File: config.mk
export PLATFORM = ihp-sg13g2
export DESIGN_NAME = hazard_ctrl_flat
export DESIGN_NICKNAME = d
export VERILOG_FILES = /design/src/rtl/hazard_ctrl_if.sv /design/src/rtl/hazard_ctrl.sv /design/src/flat_wrapper.sv
export SDC_FILE = /design/constraint.sdc
export NUM_CORES = 1
export LEC_CHECK = 0
export BUFFER_PORTS_ARGS = -buffer_cell sg13g2_buf_2
export CAP_MARGIN = 20
export CORE_MARGIN = 20
export CORE_UTILIZATION = 41
export CTS_BUF_LIST = sg13g2_buf_8
export DETAILED_ROUTE_END_ITERATION = 12
export GPL_ROUTABILITY_DRIVEN = 0
export PLACE_DENSITY = 0.84
export SYNTH_ARGS = -nofsm -noshare
export SYNTH_HDL_FRONTEND = slang
export SYNTH_SLANG_ARGS = --single-unit
File: constraint.sdc
create_clock -name clk -period 1 [get_ports clk]
set_clock_uncertainty 0.15 [all_clocks]
set_input_delay 0.05 -clock clk [delete_from_list [all_inputs] [get_ports clk]]
set_output_delay 0.05 -clock clk [all_outputs]
set_load 0.005 [all_outputs]
File: src/rtl/hazard_ctrl_if.sv
// Signal bundle between the 5-stage pipeline and hazard_ctrl.
// master: pipeline side (drives hazard inputs, consumes stall/flush/forward).
// slave : hazard_ctrl side.
interface hazard_ctrl_if;
   logic [4:0]  rs1_d;
   logic [4:0]  rs2_d;
   logic [4:0]  rs1_e;
   logic [4:0]  rs2_e;
   logic [4:0]  rd_e;
   logic [1:0]  result_src_e;
   logic        pc_src_e;
   logic [4:0]  rd_m;
   logic [4:0]  rd_w;
   logic        reg_write_m;
   logic        reg_write_w;
   logic        mem_req_m;
   logic        mem_ready;
   logic [1:0]  forward_a_e;
   logic [1:0]  forward_b_e;
   logic        stall_f;
   logic        stall_d;
   logic        stall_e;
   logic        stall_m;
   logic        flush_d;
   logic        flush_e;
   logic        flush_w;
   logic        mem_err;
   logic [31:0] stall_cycles;
   logic [31:0] flush_count;

   modport master (
      output rs1_d, rs2_d, rs1_e, rs2_e, rd_e, result_src_e, pc_src_e,
             rd_m, rd_w, reg_write_m, reg_write_w, mem_req_m, mem_ready,
      input  forward_a_e, forward_b_e, stall_f, stall_d, stall_e, stall_m,
             flush_d, flush_e, flush_w, mem_err, stall_cycles, flush_count
   );

   modport slave (
      input  rs1_d, rs2_d, rs1_e, rs2_e, rd_e, result_src_e, pc_src_e,
             rd_m, rd_w, reg_write_m, reg_write_w, mem_req_m, mem_ready,
      output forward_a_e, forward_b_e, stall_f, stall_d, stall_e, stall_m,
             flush_d, flush_e, flush_w, mem_err, stall_cycles, flush_count
   );
endinterface

File: src/rtl/hazard_ctrl.sv
// Hazard/sequencing controller for the 5-stage pipeline: operand forwarding,
// load-use stalls, branch/jump flushes and data-memory wait handling with a
// timeout that drops the stuck access and pulses mem_err.
// Optional feature: define HAZARD_PERF_CNT_EN to build the 32-bit stall/flush
// performance counters; otherwise both counter outputs are tied to zero.
module hazard_ctrl #(
   parameter int MEM_TIMEOUT = 16
) (
   input  logic          clk,
   input  logic          rst,
   hazard_ctrl_if.slave  hif
);

   localparam int CNT_W = $clog2(MEM_TIMEOUT + 1);
   localparam logic [CNT_W-1:0] CNT_LAST = CNT_W'(MEM_TIMEOUT - 1);
   localparam logic [CNT_W-1:0] CNT_ONE  = CNT_W'(1);

   typedef enum logic [1:0] {
      RUN      = 2'd0,
      MEM_WAIT = 2'd1,
      MEM_ERR  = 2'd2
   } state_t;

   state_t           state_q, state_d;
   logic [CNT_W-1:0] wait_cnt_q, wait_cnt_d;

   logic [1:0] fwd_a, fwd_b;
   logic       lw_stall, mem_hold;
   logic       stall_f, stall_d, stall_e, stall_m;
   logic       flush_d, flush_e, flush_w, mem_err;

   // x0 is never forwarded; the younger M-stage result beats the W-stage one.
   function automatic logic [1:0] fwd_sel(input logic [4:0] rs,
                                          input logic       wr_m, input logic [4:0] rd_m,
                                          input logic       wr_w, input logic [4:0] rd_w);
      if (wr_m && (rd_m != 5'd0) && (rd_m == rs))
         return 2'b10;
      else if (wr_w && (rd_w != 5'd0) && (rd_w == rs))
         return 2'b01;
      else
         return 2'b00;
   endfunction

   // State register and memory-wait counter.
   always_ff @(posedge clk or posedge rst) begin
      if (rst) begin
         state_q    <= RUN;
         wait_cnt_q <= '0;
      end else begin
         state_q    <= state_d;
         wait_cnt_q <= wait_cnt_d;
      end
   end

   // Next-state logic and combinational stall/flush/forward outputs.
   always_comb begin
      state_d    = state_q;
      wait_cnt_d = wait_cnt_q;
      fwd_a      = 2'b00;
      fwd_b      = 2'b00;
      stall_f    = 1'b0;
      stall_d    = 1'b0;
      stall_e    = 1'b0;
      stall_m    = 1'b0;
      flush_d    = 1'b0;
      flush_e    = 1'b0;
      flush_w    = 1'b0;
      mem_err    = 1'b0;

      lw_stall = (hif.result_src_e == 2'b01) && (hif.rd_e != 5'd0) &&
                 ((hif.rd_e == hif.rs1_d) || (hif.rd_e == hif.rs2_d));
      mem_hold = hif.mem_req_m && !hif.mem_ready;

      if (!rst) begin
         fwd_a = fwd_sel(hif.rs1_e, hif.reg_write_m, hif.rd_m, hif.reg_write_w, hif.rd_w);
         fwd_b = fwd_sel(hif.rs2_e, hif.reg_write_m, hif.rd_m, hif.reg_write_w, hif.rd_w);

         if (state_q == MEM_ERR) begin
            // M advances so the stuck access is dropped; older stages still hold.
            mem_err    = 1'b1;
            flush_w    = 1'b1;
            stall_f    = 1'b1;
            stall_d    = 1'b1;
            stall_e    = 1'b1;
            state_d    = RUN;
            wait_cnt_d = '0;
         end else begin
            if (mem_hold) begin
               // Freeze the whole front; branch and load-use handling wait.
               stall_f = 1'b1;
               stall_d = 1'b1;
               stall_e = 1'b1;
               stall_m = 1'b1;
               flush_w = 1'b1;
            end else begin
               stall_f = lw_stall;
               stall_d = lw_stall;
               flush_d = hif.pc_src_e;
               flush_e = lw_stall | hif.pc_src_e;
            end

            if (state_q == RUN) begin
               if (mem_hold) begin
                  state_d    = MEM_WAIT;
                  wait_cnt_d = CNT_ONE;
               end
            end else begin
               // Ready on the timeout cycle wins over the abort.
               if (hif.mem_ready) begin
                  state_d    = RUN;
                  wait_cnt_d = '0;
               end else if (wait_cnt_q == CNT_LAST) begin
                  state_d = MEM_ERR;
               end else begin
                  wait_cnt_d = wait_cnt_q + CNT_ONE;
               end
            end
         end
      end
   end

   assign hif.forward_a_e = fwd_a;
   assign hif.forward_b_e = fwd_b;
   assign hif.stall_f     = stall_f;
   assign hif.stall_d     = stall_d;
   assign hif.stall_e     = stall_e;
   assign hif.stall_m     = stall_m;
   assign hif.flush_d     = flush_d;
   assign hif.flush_e     = flush_e;
   assign hif.flush_w     = flush_w;
   assign hif.mem_err     = mem_err;

`ifdef HAZARD_PERF_CNT_EN
   logic [31:0] stall_cnt_q, flush_cnt_q;

   // Free-running performance counters, wrapping at 2^32.
   always_ff @(posedge clk or posedge rst) begin
      if (rst) begin
         stall_cnt_q <= '0;
         flush_cnt_q <= '0;
      end else begin
         if (stall_f)
            stall_cnt_q <= stall_cnt_q + 32'd1;
         if (flush_d | flush_e)
            flush_cnt_q <= flush_cnt_q + 32'd1;
      end
   end

   assign hif.stall_cycles = stall_cnt_q;
   assign hif.flush_count  = flush_cnt_q;
`else
   assign hif.stall_cycles = '0;
   assign hif.flush_count  = '0;
`endif

endmodule

File: src/flat_wrapper.sv
// flat-port wrapper written by rule: the top's interface ports become plain ports
module hazard_ctrl_flat 
#(
   parameter int MEM_TIMEOUT = 16
)
  (clk, rst, hif_rs1_d, hif_rs2_d, hif_rs1_e, hif_rs2_e, hif_rd_e, hif_result_src_e, hif_pc_src_e, hif_rd_m, hif_rd_w, hif_reg_write_m, hif_reg_write_w, hif_mem_req_m, hif_mem_ready, hif_forward_a_e, hif_forward_b_e, hif_stall_f, hif_stall_d, hif_stall_e, hif_stall_m, hif_flush_d, hif_flush_e, hif_flush_w, hif_mem_err, hif_stall_cycles, hif_flush_count);
  hazard_ctrl_if hif_i ();
  input  logic clk;
  input  logic rst;
  input wire logic [$bits(hif_i.rs1_d)-1:0] hif_rs1_d;
  input wire logic [$bits(hif_i.rs2_d)-1:0] hif_rs2_d;
  input wire logic [$bits(hif_i.rs1_e)-1:0] hif_rs1_e;
  input wire logic [$bits(hif_i.rs2_e)-1:0] hif_rs2_e;
  input wire logic [$bits(hif_i.rd_e)-1:0] hif_rd_e;
  input wire logic [$bits(hif_i.result_src_e)-1:0] hif_result_src_e;
  input wire logic [$bits(hif_i.pc_src_e)-1:0] hif_pc_src_e;
  input wire logic [$bits(hif_i.rd_m)-1:0] hif_rd_m;
  input wire logic [$bits(hif_i.rd_w)-1:0] hif_rd_w;
  input wire logic [$bits(hif_i.reg_write_m)-1:0] hif_reg_write_m;
  input wire logic [$bits(hif_i.reg_write_w)-1:0] hif_reg_write_w;
  input wire logic [$bits(hif_i.mem_req_m)-1:0] hif_mem_req_m;
  input wire logic [$bits(hif_i.mem_ready)-1:0] hif_mem_ready;
  output wire logic [$bits(hif_i.forward_a_e)-1:0] hif_forward_a_e;
  output wire logic [$bits(hif_i.forward_b_e)-1:0] hif_forward_b_e;
  output wire logic [$bits(hif_i.stall_f)-1:0] hif_stall_f;
  output wire logic [$bits(hif_i.stall_d)-1:0] hif_stall_d;
  output wire logic [$bits(hif_i.stall_e)-1:0] hif_stall_e;
  output wire logic [$bits(hif_i.stall_m)-1:0] hif_stall_m;
  output wire logic [$bits(hif_i.flush_d)-1:0] hif_flush_d;
  output wire logic [$bits(hif_i.flush_e)-1:0] hif_flush_e;
  output wire logic [$bits(hif_i.flush_w)-1:0] hif_flush_w;
  output wire logic [$bits(hif_i.mem_err)-1:0] hif_mem_err;
  output wire logic [$bits(hif_i.stall_cycles)-1:0] hif_stall_cycles;
  output wire logic [$bits(hif_i.flush_count)-1:0] hif_flush_count;
  assign hif_i.rs1_d = hif_rs1_d;
  assign hif_i.rs2_d = hif_rs2_d;
  assign hif_i.rs1_e = hif_rs1_e;
  assign hif_i.rs2_e = hif_rs2_e;
  assign hif_i.rd_e = hif_rd_e;
  assign hif_i.result_src_e = hif_result_src_e;
  assign hif_i.pc_src_e = hif_pc_src_e;
  assign hif_i.rd_m = hif_rd_m;
  assign hif_i.rd_w = hif_rd_w;
  assign hif_i.reg_write_m = hif_reg_write_m;
  assign hif_i.reg_write_w = hif_reg_write_w;
  assign hif_i.mem_req_m = hif_mem_req_m;
  assign hif_i.mem_ready = hif_mem_ready;
  assign hif_forward_a_e = hif_i.forward_a_e;
  assign hif_forward_b_e = hif_i.forward_b_e;
  assign hif_stall_f = hif_i.stall_f;
  assign hif_stall_d = hif_i.stall_d;
  assign hif_stall_e = hif_i.stall_e;
  assign hif_stall_m = hif_i.stall_m;
  assign hif_flush_d = hif_i.flush_d;
  assign hif_flush_e = hif_i.flush_e;
  assign hif_flush_w = hif_i.flush_w;
  assign hif_mem_err = hif_i.mem_err;
  assign hif_stall_cycles = hif_i.stall_cycles;
  assign hif_flush_count = hif_i.flush_count;
  hazard_ctrl #(.MEM_TIMEOUT(MEM_TIMEOUT)) u_core (.clk(clk), .rst(rst), .hif(hif_i));
endmodule
==> results of run 1 <==
cell usage after synthesis (2+ instances only):
cell      instances  area, sq um
and2_1            2         18.1
a21oi_1          10         90.7
dfrbpq_1          7          343
nor2_1            8         58.1
o21ai_1           7         63.5
inv_1             8         43.5
a22oi_1           2         21.7
nor3_1            2         18.1
nand2b_1          7         63.5
xnor2_1          12          174
and3_1            3         38.1
nor2b_1           2         18.1
nor4_2            3         65.3
nand3_1           4         36.3
nand4_1           4         43.5
nand2_1           6         43.5
nor4_1            3         32.7
xor2_1           18          261
buf_1            66          479
layout by cell type (no fill, tap or decap), types with 7 or more instances in the layout:
master / netlist / final
nand2b_1: 7 / 7
nor2_1: 8 / 8
o21ai_1: 7 / 7
a21oi_1: 10 / 9
xnor2_1: 12 / 12
xor2_1: 18 / 18
tielo: 1 / 64
buf_1: 66 / 12
buf_2: 0 / 53
inv_1: 8 / 9
sequential cells by signal, indices dropped and copies added, names as in the netlist:
signal             count
u_core.state_q         2
u_core.wait_cnt_q      5
routing by layer:
metal   track usage (%)  vias up  wire length (microns)
Metal1                -      597                      -
Metal2             17.3      471                   3530
Metal3             10.1       32                   2530
Metal4                0        0                    133
Metal5                0        -                      0
layout make-up:
cell class / count / area [sq um] / share of cell area [%]
multi-input combinational: 96 / 1120 / 40.9
timing repair buffer: 69 / 675 / 24.7
tie: 64 / 464 / 17.0
sequential: 7 / 347 / 12.7
clock buffer: 3 / 70.8 / 2.59
inverter: 9 / 50.8 / 1.86
clock inverter: 1 / 5.44 / 0.199
critical path, stage by stage, from the launching register on:
cell,delay (ns)
dfrbpq_2,0.18
nand2b_1,0.08
and3_1,0.14
nand4_1,0.09
o21ai_1,0.11
buf_2,0.10
path summary, 6_finish.rpt:
check / cells past startpoint / endpoint / slack, ns / start
worst max-delay path: 5 / hif_flush_e / -0.02 / u_core.state_q[0]$_DFFE_PP0P_
worst min-delay path: 4 / u_core.wait_cnt_q[4]$_DFFE_PP0P_ / 0.04 / hif_mem_ready
worst max register to register: 5 / u_core.wait_cnt_q[2]$_DFFE_PP0P_ / 0.06 / u_core.state_q[0]$_DFFE_PP0P_
worst min register to register: 2 / u_core.wait_cnt_q[3]$_DFFE_PP0P_ / 0.15 / u_core.wait_cnt_q[3]$_DFFE_PP0P_
max in group asynchronous: 3 / u_core.wait_cnt_q[0]$_DFFE_PP0P_ / 0.42 / rst
min in group asynchronous: 2 / u_core.state_q[1]$_DFFE_PP0P_ / 0.07 / rst
metrics by stage:
step,setup WS [ns],instance area [sq um]
2_1_floorplan,0.133,2440
3_3_place_gp,0.00854,2530
3_5_place_dp,-0.00181,2530
4_1_cts,-0.0267,2610
5_1_grt,-0.0774,2730
6_report,-0.0191,2730
kinds of logic after synthesis:
logic type,after synthesis,share of synthesized area [%]
buffers and inverters,76,27.4
and+or+nand+nor,45,22.7
xor gates and xnor gates,30,22.0
AOI/OAI and AO/OA,21,10.2
DFF,7,17.3
other,1,0.366
power by group:
| part | internal (W) | switching, W |
|---|---|---|
| Sequential | 0.000448 | 0.0000193 |
| Clock | 0.000223 | 0.0000841 |
| Combinational | 0.000172 | 0.000197 |
repair_timing:
action                     in CTS  in global routing
setup buffers                   1                  2
resized for setup               1                 11
setup endpoints to repair       4                 14
pin swaps                       5                 10
==> impl_metrics.toml, run 1 <==
[layout]
final_layout_size_suffix_gt1_share_pct = 28.9
num-fill-cells = 257
nNetsFinal = 294
antenna_cells = 0
final_core_util_pct = 61.4
area_delta_synth_final_pct = 37.6
final_cells = 249

[yosys]
syn_inst = 180
synth-seq-cells = 7
ys_seq_area_share_pct = 17.3
synth_cell_types = 25
yosysWarnings = 1
synth-main-ff-cell = "dfrbpq_1"
syn_area_sq_um = 1980
syn_avg_cell_area_sq_um = 11.0

[clock_network]
clk_latency_ns = 0.12
cts-root-buf = "buf_8"
htreeDepth = 1
clk_pin_slew_ns = 0.02
hold_buffers = 0
clk_path_buf_depth = 2
cts_tree = "done"
numCtsBuffers = 3
clock_sinks = 7

[worst_setup_path]
critPathArrivalTime_ns = 0.82
crit_path_max_fanout = 2
critPathLaunchType = "register"
worstSetupEndpointType = "primary output"
critPathKind = "reg2out"
cp.required_ns = 0.80

[sta]
fin_crit_ns = 1.02
setup_tns_ns = -0.0195
relSlewSlack_pct = 90.4
fmax_ghz = 0.981
hold_viol = 0
rsz0062_at_grt = "true"
tightest_slew_ns = 0.240
finalSetupViolations = 2
fanout_violations = 0
worst_slack_ns = -0.0191
slew_viol_final = 0
finalCritPeriodShare_pct = 102
hold_ws_ns = 0.0411

[run_status]
failed_checks = "negative setup slack"
status = "complete, but fails checks"

[global_route]
grt_max_degree = 9
antenna_found_initial = 0
track_usage_pct = 6.62
grt_pass1_wl_mm = 8.61
grt_overflow = 0
grt_pass1_vias = 1177

[placed_design]
place_hpwl_mm = 5.41
io_buffers = 55
dp.cells = 242

[route]
first_pass_iters = 4
vias = 1100
viasPerCell = 4.42
ant_nets = 0
wl_per_cell_microns = 24.9
drc = 0
routed_wirelength_mm = 6.19
drtIter0Drc = 81

[floorplan]
die_area_sq_um = 12000
taps = 0
die_w_microns = 110
rows = 17
die_h_microns = 110
core_sq_um = 4440
ioPinCount = 120
start_util_pct = 44.6

[pwr]
vdd_drop_max_mv = 1.45
power_per_cell_area_nw_per_um2 = 419
leakage_nw = 122
p_total_w = 0.00114

[job]
drv_cap = 0

[min_path]
hold_class = "in2reg"
Note: power is estimated with default switching activity, not from simulation.
==> run 2, diff against run 1 <==
--- a/config.mk
+++ b/config.mk
@@ -5,14 +5,13 @@
 export SDC_FILE = /design/constraint.sdc
 export NUM_CORES = 1
 export LEC_CHECK = 0
-export BUFFER_PORTS_ARGS = -buffer_cell sg13g2_buf_2
 export CAP_MARGIN = 20
 export CORE_MARGIN = 20
-export CORE_UTILIZATION = 41
+export CORE_UTILIZATION = 45
 export CTS_BUF_LIST = sg13g2_buf_8
 export DETAILED_ROUTE_END_ITERATION = 12
+export DONT_BUFFER_PORTS = 1
 export GPL_ROUTABILITY_DRIVEN = 0
-export PLACE_DENSITY = 0.84
 export SYNTH_ARGS = -nofsm -noshare
 export SYNTH_HDL_FRONTEND = slang
 export SYNTH_SLANG_ARGS = --single-unit
==> run 2 against run 1 <==
The flow finishes with violations (negative hold slack). Combinational power is 30% lower. Final area is 22% lower. Via count decreased by 14%. Critical endpoint unchanged. Register-to-register slack about the same. Worst hold slack worse by 0.17 ns.
==> impl_metrics.toml, run 2 (synthesis gave the netlist of run 1 again) <==
[run_status]
status = "complete, but fails checks"
failed_checks = "negative hold slack"

[worst_setup_path]
crit_chain = "nand2b_1 > and3_1 > nand4_1 > o21ai_1"
worstSetupEndpointType = "primary output"
critPathLaunchType = "register"
crit_family = "simple AND/OR/NAND/NOR gates"
critPathArrivalTime_ns = 0.78
cp_num_buf_inv = 0
slowest_delay_ns = 0.19
cp.required_ns = 0.80
critPathKind = "reg2out"
critPathSlowestCell = "dfrbpq_2"
crit_path_max_fanout = 3

[route]
viasPerCell = 4.97
first_pass_iters = 3
wl_per_cell_microns = 28.4
drtIter0Drc = 53
routed_wirelength_mm = 5.40
drc = 0
vias = 945
ant_nets = 0

[sta]
worst_slack_ns = 0.0247
setup_tns_ns = 0
finalCritPeriodShare_pct = 97.5
hold_viol = 8
finalSetupViolations = 0
rsz0062_at_grt = "true"
slew_viol_final = 0
tightest_slew_ns = 0.233
fin_crit_ns = 0.975
relSlewSlack_pct = 90.7
hold_ws_ns = -0.130
fanout_violations = 0
fmax_ghz = 1.03

[floorplan]
die_h_microns = 106
start_util_pct = 49.9
rows = 16
core_sq_um = 3980
taps = 0
die_area_sq_um = 11300
ioPinCount = 120
die_w_microns = 106

[job]
drv_cap = 0

[placed_design]
dp.cells = 180
place_ws_ns = 0.0427
place_hpwl_mm = 4.88
io_buffers = 0
placed_area_sq_um = 1980

[layout]
reg_top3 = "u_core.wait_cnt_q: 5 flops, u_core.state_q: 2 flops"
antenna_cells = 0
layout_common_cells = "64 x tielo, 18 x xor2_1, 12 x xnor2_1"
final_cells = 190
final_common_cell = "tielo"
final_layout_size_suffix_gt1_share_pct = 6.84
largest_reg_flops = 5
final_core_util_pct = 53.5
nNetsFinal = 235
num-fill-cells = 238
fin_area_sq_um = 2130
largest-register = "u_core.wait_cnt_q"
area_delta_synth_final_pct = 7.23

[clock_network]
cts-root-buf = "buf_8"
clock_sinks = 7
clk_pin_slew_ns = 0.02
cts_tree = "done"
htreeDepth = 1
clk_latency_ns = 0.12
numCtsBuffers = 3
clk_path_buf_depth = 2

[global_route]
grt_pass1_wl_mm = 7.44
grt_max_degree = 10
grt_pass1_vias = 1086
grt_overflow = 0
antenna_found_initial = 0
track_usage_pct = 6.44

[min_path]
hold_class = "in2reg"

[pwr]
power_per_cell_area_nw_per_um2 = 486
vdd_drop_max_mv = 1.80
leakage_nw = 122
## run 2: final cells by class
class	instances	area, sq um	area share, %
tie	64	464	21.8
inverter	9	50.8	2.39
clock buffer	3	70.8	3.33
clock inverter	1	5.44	0.256
multi-input combinational	96	1100	51.5
timing repair buffer	10	92.5	4.35
sequential	7	347	16.3
## run 2: final timing paths
check	startpoint	slack, ns	depth (start not counted)	end
max	u_core.state_q[0]$_DFFE_PP0P_	0.02	4	hif_flush_e
min	rst	-0.13	1	u_core.state_q[0]$_DFFE_PP0P_
max reg2reg	u_core.wait_cnt_q[2]$_DFFE_PP0P_	0.05	4	u_core.wait_cnt_q[3]$_DFFE_PP0P_
min reg2reg	u_core.wait_cnt_q[4]$_DFFE_PP0P_	0.15	2	u_core.wait_cnt_q[4]$_DFFE_PP0P_
max in group asynchronous	rst	0.33	2	u_core.state_q[0]$_DFFE_PP0P_
min in group asynchronous	rst	0.17	2	u_core.wait_cnt_q[3]$_DFFE_PP0P_
## run 2: power breakdown
part | internal [W] | switching [W]
Combinational | 0.000109 | 0.000148
Sequential | 0.000448 | 0.0000196
Clock | 0.000223 | 0.0000858
Total | 0.000781 | 0.000253
## run 2: metal layers
layer   vias up  routed length (microns)  GRT usage, %
Metal5        -                        0             0
Metal4        0                       35             0
Metal3       10                     2800          12.2
Metal2      454                     2560          13.7
Metal1      481                        -             -
## run 2: metrics by stage
stage / power, W / hold WS (ns)
2_1_floorplan: 0.000701 / 0.0147
3_3_place_gp: 0.000688 / -0.00868
3_5_place_dp: 0.000694 / -0.00905
4_1_cts: 0.00101 / -0.127
5_1_grt: 0.00109 / -0.122
6_report: 0.00103 / -0.130
## run 2: timing repair
item | in CTS | in global routing
endpoints found under the hold margin | 9 | 8
endpoints found under the setup margin | 1 | 5
gates resized for setup | 1 | 4
setup buffers | 2 | 2
hold buffers | 1 | 1
pin swaps | 3 | 3
==> run 3, diff against run 2 <==
--- a/config.mk
+++ b/config.mk
@@ -12,6 +12,7 @@
 export DETAILED_ROUTE_END_ITERATION = 12
 export DONT_BUFFER_PORTS = 1
 export GPL_ROUTABILITY_DRIVEN = 0
+export PLACE_DENSITY = 0.67
 export SYNTH_ARGS = -nofsm -noshare
 export SYNTH_HDL_FRONTEND = slang
 export SYNTH_SLANG_ARGS = --single-unit
==> run 3 against run 2 <==
The run still ends with negative hold slack unresolved. Sequential share of layout area up 0.25 points. Cell count fell by 1.6%. Register-to-register slack gained 0.02 ns. First-iteration DRC count unchanged. Wire length grew 0.41%. Sequential power barely moved. Maximum frequency is 1.4% lower. Critical path depth unchanged. Clock power fell by 2%. Via count is 2.8% lower. Non-clock buffer count fell by 3.
==> impl_metrics.toml, run 3 (synthesis gave the netlist of run 1 again) <==
[sta]
hold_viol = 8
fanout_violations = 0
finalCritPeriodShare_pct = 98.9
slew_viol_final = 0
worst_slack_ns = 0.0109
hold_ws_ns = -0.137
fin_crit_ns = 0.989
relSlewSlack_pct = 90.7
fmax_ghz = 1.01
tightest_slew_ns = 0.234
finalSetupViolations = 0
rsz0062_at_grt = "true"

[floorplan]
core_sq_um = 3980
rows = 16
die_area_sq_um = 11300
die_w_microns = 106
taps = 0
die_h_microns = 106
start_util_pct = 49.9
ioPinCount = 120

[run_status]
status = "complete, but fails checks"
failed_checks = "negative hold slack"

[clock_network]
clock_sinks = 7
cts-root-buf = "buf_8"
htreeDepth = 1
clk_latency_ns = 0.12
numCtsBuffers = 3
cts_tree = "done"
clk_pin_slew_ns = 0.02
clk_path_buf_depth = 2

[layout]
reg_top3 = "u_core.wait_cnt_q: 5 flops, u_core.state_q: 2 flops"
layout_common_cells = "64 x tielo, 18 x xor2_1, 12 x xnor2_1"
antenna_cells = 0
final_layout_size_suffix_gt1_share_pct = 6.95
fin_area_sq_um = 2080
largest_reg_flops = 5
nNetsFinal = 232
largest-register = "u_core.wait_cnt_q"
area_delta_synth_final_pct = 5.03
final_common_cell = "tielo"

[worst_setup_path]
worstSetupEndpointType = "primary output"
crit_path_max_fanout = 4
critPathLaunchType = "register"
critPathKind = "reg2out"
critPathArrivalTime_ns = 0.79
cp.required_ns = 0.80

[route]
first_pass_iters = 4
highest_layer = "Metal4"
routed_wirelength_mm = 5.42
vias = 919
drc = 0
wl_metal2_mm = 2.75
routed-wl-metal4_microns = 26
wl_metal3_mm = 2.65
wl_per_cell_microns = 29.0
drtIter0Drc = 53
ant_nets = 0
viasPerCell = 4.91

[global_route]
grt_overflow = 0
grt_max_degree = 10
track_usage_pct = 6.39
antenna_found_initial = 0
grt_pass1_vias = 986
grt_pass1_wl_mm = 7.34

[placed_design]
io_buffers = 0
place_ws_ns = 0.0533
place_hpwl_mm = 4.92
placed_area_sq_um = 1980

[job]
drv_cap = 0

[min_path]
hold_class = "in2reg"

[pwr]
vdd_drop_max_mv = 7.60
power_per_cell_area_nw_per_um2 = 491
leakage_nw = 123
==> run 3: changes by cell type in the layout (fill, tap and decap cells not counted) <==
cell           change
dfrbpq_2           -1
and3_1             -1
and3_2             +1
nor2b_2            -1
dfrbpq_1           +1
buf_2              +1
buf_1              -2
nor2b_1            +1
dlygate4sd3_1      -2
==> run 3: final timing paths <==
kind / start / endpoint / slack, ns / cells past startpoint
max: u_core.state_q[0]$_DFFE_PP0P_ / hif_flush_e / 0.01 / 4
min: rst / u_core.state_q[0]$_DFFE_PP0P_ / -0.14 / 1
max reg2reg: u_core.state_q[1]$_DFFE_PP0P_ / u_core.wait_cnt_q[2]$_DFFE_PP0P_ / 0.07 / 4
min reg2reg: u_core.wait_cnt_q[4]$_DFFE_PP0P_ / u_core.wait_cnt_q[4]$_DFFE_PP0P_ / 0.15 / 2
max in group asynchronous: rst / u_core.wait_cnt_q[3]$_DFFE_PP0P_ / 0.49 / 3
min in group asynchronous: rst / u_core.wait_cnt_q[2]$_DFFE_PP0P_ / 0.06 / 2
==> run 3: timing repair <==
| action | CTS | global route |
|---|---|---|
| gates resized for setup | 1 | 3 |
| pin swaps | 3 | 1 |
| setup buffers | 2 | 1 |
| setup endpoints to repair | 1 | 4 |
| hold endpoints to repair | 8 | 7 |
==> run 3: per-stage QoR <==
stage / instances / TNS [ns] / util (%) / hold slack, ns / total power [W]
final: 187 / 0 / 52.4 / -0.137 / 0.00102
after global routing: 187 / -0.0762 / 52.4 / -0.134 / 0.00107
after CTS: 186 / 0 / 52.1 / -0.137 / 0.00100
after detailed placement: 180 / 0 / 49.7 / -0.00705 / 0.000695
after global placement: 180 / 0 / 49.7 / -0.00831 / 0.000686
after floorplan: 243 / 0 / - / 0.0147 / 0.000701
==> run 3: area by class of cell <==
cell class	instances	area (sq um)
tie	64	464
multi-input combinational	96	1090
timing repair buffer	7	54.4
clock inverter	1	5.44
inverter	9	50.8
fill	241	1890
clock buffer	3	70.8
sequential	7	345
==> run 3: routing by layer <==
layer	global-route usage, %	vias up
Metal1	-	473
Metal2	14.6	436
Metal3	11.3	10
Metal4	0.0439	0
Metal5	0	-
==> run 3: report_power, final <==
group	switching, W	total, W	internal, W
sequential	0.0000226	0.000471	0.000448
combinational	0.000145	0.000248	0.000103
clock	0.0000801	0.000303	0.000223
total	0.000248	0.00102	0.000774
==> run 3: critical path, stage by stage, from the launching register on <==
cell and delay, ns:
dfrbpq_2 0.19, nand2b_1 0.08, and3_1 0.13, nand4_1 0.11, o21ai_1 0.16
